--- src/rtl/fetch_unit_if.sv ---
// Instruction-memory request/response channel between the fetch unit and imem.
// Single outstanding request; responses are always accepted by the fetch side.
interface fetch_unit_if;
  logic        imem_req_valid;
  logic        imem_req_ready;
  logic [31:0] imem_req_addr;
  logic        imem_rsp_valid;
  logic [31:0] imem_rsp_data;

  modport master (
    output imem_req_valid,
    output imem_req_addr,
    input  imem_req_ready,
    input  imem_rsp_valid,
    input  imem_rsp_data
  );

  modport slave (
    input  imem_req_valid,
    input  imem_req_addr,
    output imem_req_ready,
    output imem_rsp_valid,
    output imem_rsp_data
  );
endinterface

--- src/rtl/fetch_unit.sv ---
// Fetch stage + IF/ID register; request-accept to ValidD is response latency + 1 edge.
// Backpressure: imem ready stalls pc_f; StallD parks one response in a 1-entry buffer.
module fetch_unit #(
  parameter logic [31:0] RESET_PC  = 32'h0000_0000,
  parameter logic [31:0] NOP_INSTR = 32'h0000_0013
) (
  input  logic         clk,
  input  logic         rst,
  fetch_unit_if.master imem,
  input  logic         StallD,
  input  logic         FlushD,
  input  logic         redirect_valid,
  input  logic [31:0]  redirect_pc,
  output logic [31:0]  InstrD,
  output logic [31:0]  PCD,
  output logic [31:0]  PCPlus4D,
  output logic         ValidD
);

  localparam logic [1:0] S_REQ  = 2'd0;
  localparam logic [1:0] S_WAIT = 2'd1;
  localparam logic [1:0] S_HOLD = 2'd2;
  localparam logic [1:0] S_DROP = 2'd3;

  logic [1:0]  state;
  logic [31:0] pc_f;
  logic [31:0] issued_pc;
  logic [31:0] buf_instr;
  logic        req_fire;
  logic        dec_take;

  assign imem.imem_req_valid = (state == S_REQ);
  assign imem.imem_req_addr  = pc_f;
  assign req_fire            = imem.imem_req_valid && imem.imem_req_ready;
  assign dec_take            = !StallD && !FlushD;
  assign PCPlus4D            = PCD + 32'd4;

  always_ff @(posedge clk) begin
    if (rst) begin
      state     <= S_REQ;
      pc_f      <= RESET_PC;
      issued_pc <= RESET_PC;
      buf_instr <= NOP_INSTR;
      InstrD    <= NOP_INSTR;
      PCD       <= RESET_PC;
      ValidD    <= 1'b0;
    end else begin
      // Bubble unless decode is stalled; flush and redirect beat the stall.
      if (FlushD || redirect_valid || !StallD) begin
        ValidD <= 1'b0;
        InstrD <= NOP_INSTR;
      end

      if (redirect_valid) begin
        pc_f <= redirect_pc & ~32'd3;
        case (state)
          S_REQ:          state <= req_fire ? S_DROP : S_REQ;
          S_WAIT, S_DROP: state <= imem.imem_rsp_valid ? S_REQ : S_DROP;
          default:        state <= S_REQ;
        endcase
      end else begin
        case (state)
          S_REQ: begin
            if (req_fire) begin
              pc_f      <= pc_f + 32'd4;
              issued_pc <= pc_f;
              state     <= S_WAIT;
            end
          end
          S_WAIT: begin
            if (imem.imem_rsp_valid) begin
              if (dec_take) begin
                InstrD <= imem.imem_rsp_data;
                PCD    <= issued_pc;
                ValidD <= 1'b1;
                state  <= S_REQ;
              end else begin
                buf_instr <= imem.imem_rsp_data;
                state     <= S_HOLD;
              end
            end
          end
          S_HOLD: begin
            if (dec_take) begin
              InstrD <= buf_instr;
              PCD    <= issued_pc;
              ValidD <= 1'b1;
              state  <= S_REQ;
            end
          end
          default: begin
            // Stale response is swallowed without touching IF/ID.
            if (imem.imem_rsp_valid) state <= S_REQ;
          end
        endcase
      end
    end
  end

endmodule

--- src/flat_wrapper.sv ---
// flat-port wrapper written by rule: the top's interface ports become plain ports
module fetch_unit_flat 
#(
  parameter logic [31:0] RESET_PC  = 32'h0000_0000,
  parameter logic [31:0] NOP_INSTR = 32'h0000_0013
)
  (clk, rst, StallD, FlushD, redirect_valid, redirect_pc, InstrD, PCD, PCPlus4D, ValidD, imem_imem_req_valid, imem_imem_req_addr, imem_imem_req_ready, imem_imem_rsp_valid, imem_imem_rsp_data);
  fetch_unit_if imem_i ();
  input  logic clk;
  input  logic rst;
  input  logic StallD;
  input  logic FlushD;
  input  logic redirect_valid;
  input  logic [31:0] redirect_pc;
  output logic [31:0] InstrD;
  output logic [31:0] PCD;
  output logic [31:0] PCPlus4D;
  output logic ValidD;
  output wire logic [$bits(imem_i.imem_req_valid)-1:0] imem_imem_req_valid;
  output wire logic [$bits(imem_i.imem_req_addr)-1:0] imem_imem_req_addr;
  input wire logic [$bits(imem_i.imem_req_ready)-1:0] imem_imem_req_ready;
  input wire logic [$bits(imem_i.imem_rsp_valid)-1:0] imem_imem_rsp_valid;
  input wire logic [$bits(imem_i.imem_rsp_data)-1:0] imem_imem_rsp_data;
  assign imem_imem_req_valid = imem_i.imem_req_valid;
  assign imem_imem_req_addr = imem_i.imem_req_addr;
  assign imem_i.imem_req_ready = imem_imem_req_ready;
  assign imem_i.imem_rsp_valid = imem_imem_rsp_valid;
  assign imem_i.imem_rsp_data = imem_imem_rsp_data;
  fetch_unit #(.RESET_PC(RESET_PC), .NOP_INSTR(NOP_INSTR)) u_core (.clk(clk), .rst(rst), .imem(imem_i), .StallD(StallD), .FlushD(FlushD), .redirect_valid(redirect_valid), .redirect_pc(redirect_pc), .InstrD(InstrD), .PCD(PCD), .PCPlus4D(PCPlus4D), .ValidD(ValidD));
endmodule
--- config.mk ---
export PLATFORM = asap7
export DESIGN_NAME = fetch_unit_flat
export DESIGN_NICKNAME = d
export VERILOG_FILES = /design/src/rtl/fetch_unit_if.sv /design/src/rtl/fetch_unit.sv /design/src/flat_wrapper.sv
export SDC_FILE = /design/constraint.sdc
export NUM_CORES = 1
export LEC_CHECK = 0
export ABC_CLOCK_PERIOD_IN_PS = 300
export BUFFER_PORTS_ARGS = -buffer_cell BUFx3_ASAP7_75t_R
export CORE_MARGIN = 1
export CORE_UTILIZATION = 40
export CORNER = BC
export CTS_CLUSTER_DIAMETER = 5
export DETAILED_ROUTE_END_ITERATION = 12
export GPL_TIMING_DRIVEN = 0
export SETUP_SLACK_MARGIN = 5.0
export SYNTH_ARGS = -nofsm -noshare
export SYNTH_HDL_FRONTEND = slang
export SYNTH_SLANG_ARGS = --single-unit
export TNS_END_PERCENT = 50
--- constraint.sdc ---
# times in ps, capacitances in fF
create_clock -name clk -period 300 [get_ports clk]
set_clock_uncertainty 5 [all_clocks]
set_input_delay 45 -clock clk [delete_from_list [all_inputs] [get_ports clk]]
set_output_delay 45 -clock clk [all_outputs]
set_load 1 [all_outputs]
==> results by group, run 1 <==
Place
  – RePlAce Congestion: approximately 0.55
  – Port Buffers: between 150 and 200
  – Dpl hpwl: roughly 2100 um
  – Cell count after placement: 1207

Min path
  – Worst hold path type: input port to flip-flop
  – Hold path cells: 3
  – Hold_sp: imem_imem_rsp_data[4]
  – WHS Endpoint: u_core.buf_instr[4]

Timing
  – Final period utilization: 1.07
  – Fmax: around 3100 MHz
  – Slew Viols, Final: 0
  – Slew @ Worst Pin: 52.2 ps
  – Final hold viol count: 0
  – Slew margin rel.: 0.837
  – WHS: roughly 3.0 ps
  – Setup TNS: -238 ps
  – Setup violators final: 18
  – Tmin final: 322 ps
  – RSZ-0062 raised after global routing: yes
  – Fin worst setup slack: -21.7 ps

Critical path
  – Reg-to-reg endpoint: u_core.imem.imem_req_addr[23]
  – Reg2reg path depth: 6
  – Required time of the critical path: around 250 ps
  – Crit path kind: flip-flop to primary output
  – FF-to-FF setup slack: approximately 60 ps
  – Worst-path maximum fanout: 3
  – Critical Path End Type: primary output
  – Crit start category: flip-flop
  – Launching point of the worst reg2reg path: u_core.imem.imem_req_addr[2]
  – Crit path DAT: around 270 ps

Floorplan
  – Core area: around 270 um2
  – Die X: 18.7 um
  – Starting density of the core: 0.408
  – Top Ports: 201
  – DIE HEIGHT: 18.7 um
  – Area of the die: 351 um2
  – FP Rows: 61

GRT
  – Vias in the first global route: 8284
  – Grt peak-use layer: M2
  – GRT Util Overall: 0.0947
  – M3 GRT Util: 0.184
  – Global routing usage on M2: 0.222
  – Grt M4 use: 0.0272
  – GRT overflow: 0
  – Largest net degree at the start of global routing: 17
  – First-pass GRT wire length: between 4000 and 5000 um

Synthesis
  – Sequential area share after synthesis: 0.408
  – Synth Area per Inst: between 0.1 and 0.15 um2
  – Syn Inst Count: 889
  – Mapped Area: ~110 um2
  – Register bit total from synthesis: between 150 and 200
  – Synth warn: 1
  – Synth cell types: 28

Job
  – Max-cap violations: 0

Detailed routing
  – Iteration-0 DRC Markers: 150
  – Wire per inst: approximately 2.1 um
  – WL final: about 2800 um
  – Routed vias: 8957
  – Post-route ant nets: 0
  – DRT Pass-1 Iters: 4
  – # DRC: 0
  – Avg Vias per Cell: between 6 and 7

Clock tree
  – Num Clock Sinks: around 160
  – Worst-Skew Late Latency: about 65 ps
  – Reg clk slew, reported paths: between 10 and 15 ps
  – Root buffer cell: BUFx4
  – Htree depth: 4
  – CTS tree: done
  – Num CTS Buffers: 17
  – Bufs on Longest Clock Path: 2

Layout
  – Fin cells: approximately 1300
  – Fill cell count: about 1500
  – Fin util: 0.528
  – Share of cells above drive strength 1: 0.486
  – FF/Latch Area: approximately 46 um2
  – Nets: approximately 1200
  – Syn-to-layout area delta: 29.5%
  – # diodes: 0
  – Multi-input gate area: 54.3 um2

Pwr
  – Maximum vdd drop: 4840 uV
  – Static Leak: between 0.1 and 0.15 uW
  – PD cells: roughly 14000 mW/mm2

Status
  – Failing checks: negative setup slack
  – Status: complete, but fails checks
## layout make-up
type                       instances  share of cell area
inverter                         161              0.0485
timing repair buffer             262               0.154
tie                                6             0.00181
clock inverter                     8             0.00894
multi-input combinational        503               0.374
tap                              122              0.0245
clock buffer                      24              0.0385
sequential                       157               0.316
buffer                            67              0.0343
## routing by layer
layer | wire length, um | up-vias
M7 | 0 | -
M1 | - | 3560
M4 | 237 | 135
M6 | 0 | 0
M5 | 119 | 0
M3 | 1290 | 514
M2 | 1130 | 4748
## metrics by stage
stage / total power (uW) / instance area [um2] / worst slack [ps]
6_report: 2030 / 145 / -21.7
5_1_grt: 2070 / 145 / -30.9
4_1_cts: 2030 / 144 / -27.6
3_5_place_dp: 1130 / 133 / 11.7
3_3_place_gp: 1130 / 133 / 12.4
2_1_floorplan: 1050 / 112 / 40.4
## cell usage after synthesis
cell type,instances,area share
INVx1,161,0.063
XOR2x2,1,0.0014
XNOR2x1,10,0.016
NOR2x1,46,0.036
OA211x2,91,0.095
BUFx3,1,0.00078
AO32x1,7,0.0073
OR5x2,1,0.0012
OR5x1,13,0.014
OA222x2,29,0.045
AO22x1,4,0.0047
XNOR2x2,27,0.039
NAND2x1,72,0.056
BUFx6f,1,0.0013
NAND3x1,2,0.0029
OR2x2,19,0.015
BUFx2,65,0.042
DFFHQNx1,157,0.41
TIELOx1,1,0.00039
AND2x2,30,0.023
OR3x1,64,0.050
OR4x1,33,0.030
OA21x2,12,0.011
OAI21x1,11,0.011
AO221x1,2,0.0026
AND3x1,9,0.0070
AO21x1,17,0.013
AOI21x1,3,0.0031
## power breakdown
part	internal [uW]	switching (uW)
Combinational	144	122
Sequential	834	26.7
Clock	552	349
## worst max path at each step
stage	from	end	slack, ps	cells after the start
final	u_core.PCD[2]	PCPlus4D[29]	-22	7
after global routing	u_core.PCD[2]	PCPlus4D[29]	-31	7
after CTS	u_core.PCD[2]	PCPlus4D[31]	-28	7
after detailed placement	u_core.PCD[2]	PCPlus4D[31]	12	7
after global placement	u_core.PCD[2]	PCPlus4D[31]	12	7
after floorplan	u_core.PCD[2]	PCPlus4D[21]	40	6
## kinds of logic after synthesis
| family | share of synthesized area |
|---|---|
| flip-flops | 0.408 |
| other | 0.000390 |
| XOR/XNOR | 0.0557 |
| buffers and inverters | 0.107 |
| AO/OA/AOI/OAI | 0.193 |
| AND/OR/NAND/NOR | 0.235 |
## what timing repair did
action,CTS,global route
hold buffers,45,6
pin swaps,14,8
setup buffers,12,7
hold endpoints to repair,68,6
setup endpoints to repair,18,20
gates cloned,1,0
resized for setup,9,1
## sequential cells by signal, summed over array words and instances, names as in the netlist
register / count
u_core.buf_instr: 32
u_core.InstrD: 32
u_core.ValidD: 1
u_core.imem.imem_req_addr: 30
u_core.issued_pc: 30
u_core.PCD: 30
u_core.state: 2
## critical path, stage by stage, from the launching register on
cell and delay [ps]:
DFFHQNx2 43, OR5x2 39, OR4x1 27, BUFx3 16, OR3x2 27, OR3x1 26
XNOR2x1 17, BUFx3 13
## cell usage in the layout (no fill, tap or decap), types with 30 or more instances in the layout
cell type / synthesis / layout
OR3x1: 64 / 62
INVx1: 161 / 161
AND2x2: 30 / 30
OR4x1: 33 / 33
NAND2x1: 72 / 72
OA211x2: 91 / 91
BUFx3: 1 / 210
DFFHQNx1: 157 / 153
NOR2x1: 46 / 46
BUFx2: 65 / 116
Note: power is estimated with default switching activity, not from simulation.
==> run 2, diff against run 1 <==
--- a/config.mk
+++ b/config.mk
@@ -5,7 +5,7 @@
 export SDC_FILE = /design/constraint.sdc
 export NUM_CORES = 1
 export LEC_CHECK = 0
-export ABC_CLOCK_PERIOD_IN_PS = 300
+export ABC_CLOCK_PERIOD_IN_PS = 270
 export BUFFER_PORTS_ARGS = -buffer_cell BUFx3_ASAP7_75t_R
 export CORE_MARGIN = 1
 export CORE_UTILIZATION = 40
@@ -13,6 +13,7 @@
 export CTS_CLUSTER_DIAMETER = 5
 export DETAILED_ROUTE_END_ITERATION = 12
 export GPL_TIMING_DRIVEN = 0
+export PLACE_DENSITY = 0.66
 export SETUP_SLACK_MARGIN = 5.0
 export SYNTH_ARGS = -nofsm -noshare
 export SYNTH_HDL_FRONTEND = slang
==> constraint.sdc (replaced) <==
# times in ps, capacitances in fF
create_clock -name clk -period 270 [get_ports clk]
set_clock_uncertainty 5 [all_clocks]
set_input_delay 40.5 -clock clk [delete_from_list [all_inputs] [get_ports clk]]
set_output_delay 40.5 -clock clk [all_outputs]
set_load 1 [all_outputs]
==> results by group, run 2 (synthesis gave the netlist of run 1 again) <==
Status
  – Status: complete, but fails checks
  – Failing checks: negative setup slack

Min path
  – Worst hold path type: input port to flip-flop
  – Hold path cells: 3 (unchanged)

Timing
  – Tmin final: 319 ps
  – Fin worst setup slack: -49.2 ps (-27.5 ps)
  – Setup TNS: -720 ps (-482 ps)
  – Final hold viol count: 0 (unchanged)
  – Final period utilization: 1.18
  – Slew margin rel.: 0.846 (+0.00870)
  – Setup violators final: 20 (+2)
  – Slew Viols, Final: 0 (unchanged)
  – Slew @ Worst Pin: 49.4 ps (-2.79 ps)
  – Fmax: roughly 3100 MHz
  – RSZ-0062 raised after global routing: yes
  – WHS: 2.79 ps (-0.187 ps)

Critical path
  – Critical Path End Type: primary output
  – Crit path kind: flip-flop to primary output
  – Critical Path Max Stage Delay: 43 ps (about the same)
  – Required time of the critical path: 225 ps (-25 ps)
  – FF-to-FF setup slack: 34 ps (-26 ps)
  – Worst-path maximum fanout: 3 (unchanged)
  – Crit path cell chain: OR5x2, OR4x1, BUFx3, OR3x2, OR3x1, XNOR2x1, BUFx3
  – Crit start category: flip-flop
  – Crit path DAT: 274 ps (+2 ps)
  – Critical path's most frequent cell: BUFx3
  – Reg2reg path depth: 6 (unchanged)
  – CP max stage cell: DFFHQNx2

GRT
  – Vias in the first global route: 8374 (+1.1%)
  – GRT overflow: 0 (unchanged)
  – First-pass GRT wire length: 4240 um (+1.2%)
  – GRT Util Overall: 0.0950 (+0.000257)
  – Largest net degree at the start of global routing: 17 (unchanged)

Floorplan
  – FP Rows: 61 (unchanged)
  – DIE HEIGHT: 18.7 um (unchanged)
  – Area of the die: 351 um2 (unchanged)
  – Core area: 275 um2 (unchanged)
  – Starting density of the core: 0.408 (unchanged)
  – Top Ports: 201 (unchanged)
  – Die X: 18.7 um (unchanged)

Clock tree
  – Root buffer cell: BUFx4
  – Num Clock Sinks: 157 (unchanged)
  – Bufs on Longest Clock Path: 2 (unchanged)
  – Num CTS Buffers: 17 (unchanged)
  – Htree depth: 4 (unchanged)
  – CTS tree: done
  – Worst-Skew Late Latency: 62 ps (-3 ps)
  – Reg clk slew, reported paths: 16 ps (+2 ps)

Job
  – Max-cap violations: 0 (unchanged)

Pwr
  – Clock power frac: 0.399 (-0.045)
  – Cell internal pwr: 1510 uW (-1.3%)
  – Sequential power share: 0.459 (+0.035)
  – Sw power: 575 uW (+16%)
  – Logic pwr share: 0.143 (+0.012)
  – Maximum vdd drop: 6230 uV (+29%)
  – Sw Ratio: 0.276 (+0.0304)
  – PD cells: 14400 mW/mm2 (+3.1%)
  – Static Leak: 0.0981 uW (-2.1%)

Layout
  – Fill cell count: 1484 (-2.2%)
  – Share of cells above drive strength 1: 0.487 (+0.000864)
  – Fin cells: 1312 (+0.15%)
  – Syn-to-layout area delta: 29.2%
  – Top flop regs: u_core.InstrD (32), u_core.buf_instr (32)
  – Commonest non-fill, non-tap cell in the layout: BUFx3
  – Nets: 1248 (+0.16%)
  – # diodes: 0 (unchanged)
  – Most frequent cells in the layout: 201 x BUFx3, 161 x INVx1, 153 x DFFHQNx1

Detailed routing
  – Avg Vias per Cell: 6.85 (+0.24%)
  – WL final: 2760 um (-0.65%)
  – Wire per inst: 2.10 um (-0.80%)
  – # DRC: 0 (unchanged)
  – DRT Pass-1 Iters: 4 (unchanged)
  – Post-route ant nets: 0 (unchanged)
  – Routed vias: 8992 (+0.39%)
  – Iteration-0 DRC Markers: 216 (+44%)

Place
  – Cell count after placement: 1207 (unchanged)
  – Post-Place Worst Slack: -13.6 ps (-25.3 ps)
  – Dpl hpwl: 2120 um (-0.14%)
  – RePlAce Congestion: 0.573 (+4.6%)
  – Port Buffers: 191 (unchanged)
## run 2: cell count changes in the layout (fill, tap and decap cells not counted), moves of 2 or more
cell and delta:
BUFx3 -9, BUFx4f -2, CKINVDCx6p67 +3, BUFx2 +11
BUFx24 -4, INVx6 +2
## run 2: layout make-up
class	count	area, um2	area share
clock buffer	19	3.67	0.0254
buffer	67	4.97	0.0343
multi-input combinational	503	54.3	0.375
tie	6	0.262	0.00181
inverter	161	7.04	0.0487
tap	122	3.56	0.0246
sequential	157	45.8	0.317
clock inverter	13	2.76	0.0190
timing repair buffer	264	22.4	0.155
## run 2: power by group through the flow
stage                     Sequential (uW)  Combinational, uW  Clock, uW
after floorplan                       981                183          0
after global placement                984                274          0
after detailed placement              985                275          0
after CTS                             956                297        838
after global routing                  958                311        866
final                                 956                297        832
## run 2: critical path: cells and delay by family (launching register included)
kind	cells	cell delay, ps
flops	1	43
buf+inv	2	29
xor+xnor	1	17
simple gates	4	121
## run 2: stage by stage
step / cell area, um2 / power, uW / utilization
after floorplan: 112 / 1160 / -
after detailed placement: 133 / 1260 / 0.482
after CTS: 145 / 2090 / 0.526
final: 145 / 2090 / 0.527
after global routing: 145 / 2130 / 0.527
after global placement: 133 / 1260 / 0.482
## run 2: routing by layer
layer  routed length (um)  track usage
M7                      0            0
M3                   1290        0.190
M6                      0            0
M4                    226       0.0255
M5                    150       0.0328
M2                   1090        0.216
## run 2: what timing repair did
item,4_1_cts,5_1_grt
pin swaps,12,8
setup buffers,11,0
endpoints found under the hold margin,81,2
cloned,1,0
resized for setup,9,2
hold buffers,59,2
endpoints found under the setup margin,22,22
## run 2: path summary, 6_finish.rpt
kind	to	from
worst min-delay path	u_core.buf_instr[10]	imem_imem_rsp_data[10]
worst max-delay path	PCPlus4D[29]	u_core.PCD[3]
worst min register to register	u_core.PCD[29]	u_core.issued_pc[29]
worst max register to register	u_core.imem.imem_req_addr[20]	u_core.imem.imem_req_addr[3]
==> run 3, diff against run 2 <==
--- a/config.mk
+++ b/config.mk
@@ -13,7 +13,7 @@
 export CTS_CLUSTER_DIAMETER = 5
 export DETAILED_ROUTE_END_ITERATION = 12
 export GPL_TIMING_DRIVEN = 0
-export PLACE_DENSITY = 0.66
+export PLACE_DENSITY = 0.68
 export SETUP_SLACK_MARGIN = 5.0
 export SYNTH_ARGS = -nofsm -noshare
 export SYNTH_HDL_FRONTEND = slang
==> results by group, run 3 (synthesis gave the netlist of run 1 again) <==
Clock tree
  – Htree depth: 4 (unchanged)
  – CTS tree: done
  – Bufs on Longest Clock Path: 2 (unchanged)
  – Reg clk slew, reported paths: 14 ps (-2 ps)
  – Num Clock Sinks: 157 (unchanged)
  – Root buffer cell: BUFx4
  – Num CTS Buffers: 17 (unchanged)
  – Worst-Skew Late Latency: 63 ps (about the same)

Floorplan
  – DIE HEIGHT: 18.7 um (unchanged)
  – Core area: 275 um2 (unchanged)
  – FP Rows: 61 (unchanged)
  – Top Ports: 201 (unchanged)
  – Starting density of the core: 0.408 (unchanged)
  – Die X: 18.7 um (unchanged)
  – Area of the die: 351 um2 (unchanged)

Critical path
  – Worst-path maximum fanout: 4 (+1)
  – Crit path DAT: 274 ps (about the same)
  – Critical Path End Type: primary output
  – Crit path kind: flip-flop to primary output
  – Required time of the critical path: 225 ps (about the same)
  – FF-to-FF setup slack: 33 ps (about the same)
  – Crit start category: flip-flop

Timing
  – Slew Viols, Final: 0 (unchanged)
  – Tmin final: 320 ps (+0.672 ps)
  – WHS: 3.75 ps (+0.963 ps)
  – RSZ-0062 raised after global routing: yes
  – Slew margin rel.: 0.845 (about the same)
  – Slew @ Worst Pin: 49.6 ps (+0.195 ps)
  – Setup violators final: 21 (+5.0%)
  – Fin worst setup slack: -49.9 ps (-0.672 ps)
  – Fmax: 3130 MHz (-0.21%)
  – Final period utilization: 1.18 (+0.00249)
  – Final hold viol count: 0 (unchanged)

Layout
  – # diodes: 0 (unchanged)
  – Most frequent cells in the layout: 211 x BUFx3, 161 x INVx1, 151 x DFFHQNx1
  – Top flop regs: u_core.InstrD (32), u_core.buf_instr (32)
  – Nets: 1262 (+1.1%)
  – Commonest non-fill, non-tap cell in the layout: BUFx3
  – Share of cells above drive strength 1: 0.494 (+0.00763)
  – Syn-to-layout area delta: 30.3%

Detailed routing
  – Post-route ant nets: 0 (unchanged)
  – DRT Pass-1 Iters: 4 (unchanged)
  – Iteration-0 DRC Markers: 215 (-0.46%)
  – Avg Vias per Cell: 6.82 (-0.43%)
  – M2 Wirelength: 1050 um (-3.6%)
  – Wire length on M3: 1280 um (-0.78%)
  – Wire per inst: 2.07 um (-1.6%)
  – WL final: 2750 um (-0.51%)
  – Routed vias: 9049 (+0.63%)
  – M4 wire length: 249 um (+10%)
  – # DRC: 0 (unchanged)

Status
  – Failing checks: negative setup slack
  – Status: complete, but fails checks

Min path
  – Worst hold path type: input port to flip-flop

GRT
  – GRT Util Overall: 0.0936 (-0.00139)
  – GRT overflow: 0 (unchanged)
  – Largest net degree at the start of global routing: 17 (unchanged)
  – First-pass GRT wire length: 4160 um (-1.8%)
  – Vias in the first global route: 8336 (-0.45%)

Place
  – RePlAce Congestion: 0.577 (+0.72%)
  – Dpl hpwl: 2130 um (+0.21%)
  – Port Buffers: 191 (unchanged)
  – Post-Place Worst Slack: -13.5 ps (+0.102 ps)

Pwr
  – Static Leak: 0.101 uW (+2.9%)
  – PD cells: 15100 mW/mm2 (+5.0%)
  – Tot Pwr: 2210 uW (+5.9%)
  – Maximum vdd drop: 6290 uV (+0.99%)

Job
  – Max-cap violations: 0 (unchanged)
-- run 3: cell count changes in the layout (fill, tap and decap cells not counted) --
cell	before	now
INVx8	0	1
BUFx24	0	3
BUFx3	201	211
CKINVDCx6p67	3	0
INVx6	4	2
DFFHQNx1	153	151
BUFx4f	0	1
INVx5	2	3
CKINVDCx5p33	3	2
DFFHQNx2	4	6
BUFx2	127	131
-- run 3: through the flow --
| stage | instance area (um2) | util | setup TNS, ps | cells |
|---|---|---|---|---|
| 4_1_cts | 145 | 0.527 | -895 | 1311 |
| 3_3_place_gp | 133 | 0.482 | -80.3 | 1207 |
| 6_report | 146 | 0.531 | -764 | 1326 |
| 5_1_grt | 146 | 0.531 | -933 | 1326 |
| 3_5_place_dp | 133 | 0.482 | -83.9 | 1207 |
| 2_1_floorplan | 112 | - | 0 | 894 |
-- run 3: timing repair --
item                       CTS  global route
cloned                       1             0
hold buffers                58             7
pin swaps                   18            11
setup endpoints to repair   23            24
resized for setup           11             2
setup buffers               13             8
hold endpoints to repair    80             7
-- run 3: path summary, 6_finish.rpt --
kind	start	endpoint	cells after the start
worst max-delay path	u_core.PCD[9]	PCPlus4D[25]	7
worst min-delay path	imem_imem_rsp_data[6]	u_core.buf_instr[6]	3
worst max register to register	u_core.imem.imem_req_addr[3]	u_core.imem.imem_req_addr[23]	6
worst min register to register	u_core.issued_pc[13]	u_core.PCD[13]	2
-- run 3: critical path, cell delays in order, from the launching register on --
cell and delay [ps]:
DFFHQNx1 47, OR4x1 31, OR4x1 31, BUFx3 16
OR3x2 27, OR3x1 27, XNOR2x1 17, BUFx3 14
-- run 3: per-layer routing --
metal  GRT usage  share of wire  up-vias
M7             0              0        -
M6             0              0        0
M5        0.0390          0.059        0
M4        0.0287          0.091      158
M3         0.184           0.47      543
M2         0.208           0.38     4754
M1             -              -     3594
-- run 3: cell type report --
class | count | area [um2]
Fill cell | 1425 | 129
Inverter | 161 | 7.04
Clock buffer | 23 | 5.10
Clock inverter | 9 | 1.40
Timing Repair Buffer | 278 | 23.5
Multi-Input combinational cell | 503 | 54.3
Tap cell | 122 | 3.56
Tie cell | 6 | 0.262
Sequential cell | 157 | 45.9
Buffer | 67 | 4.97
-- run 3: power breakdown --
group / switching, uW / internal [uW] / total (uW) / leakage, uW
sequential: 29.5 / 927 / 956 / 0.0257
clock: 389 / 563 / 952 / 0.00574
combinational: 136 / 163 / 300 / 0.0694
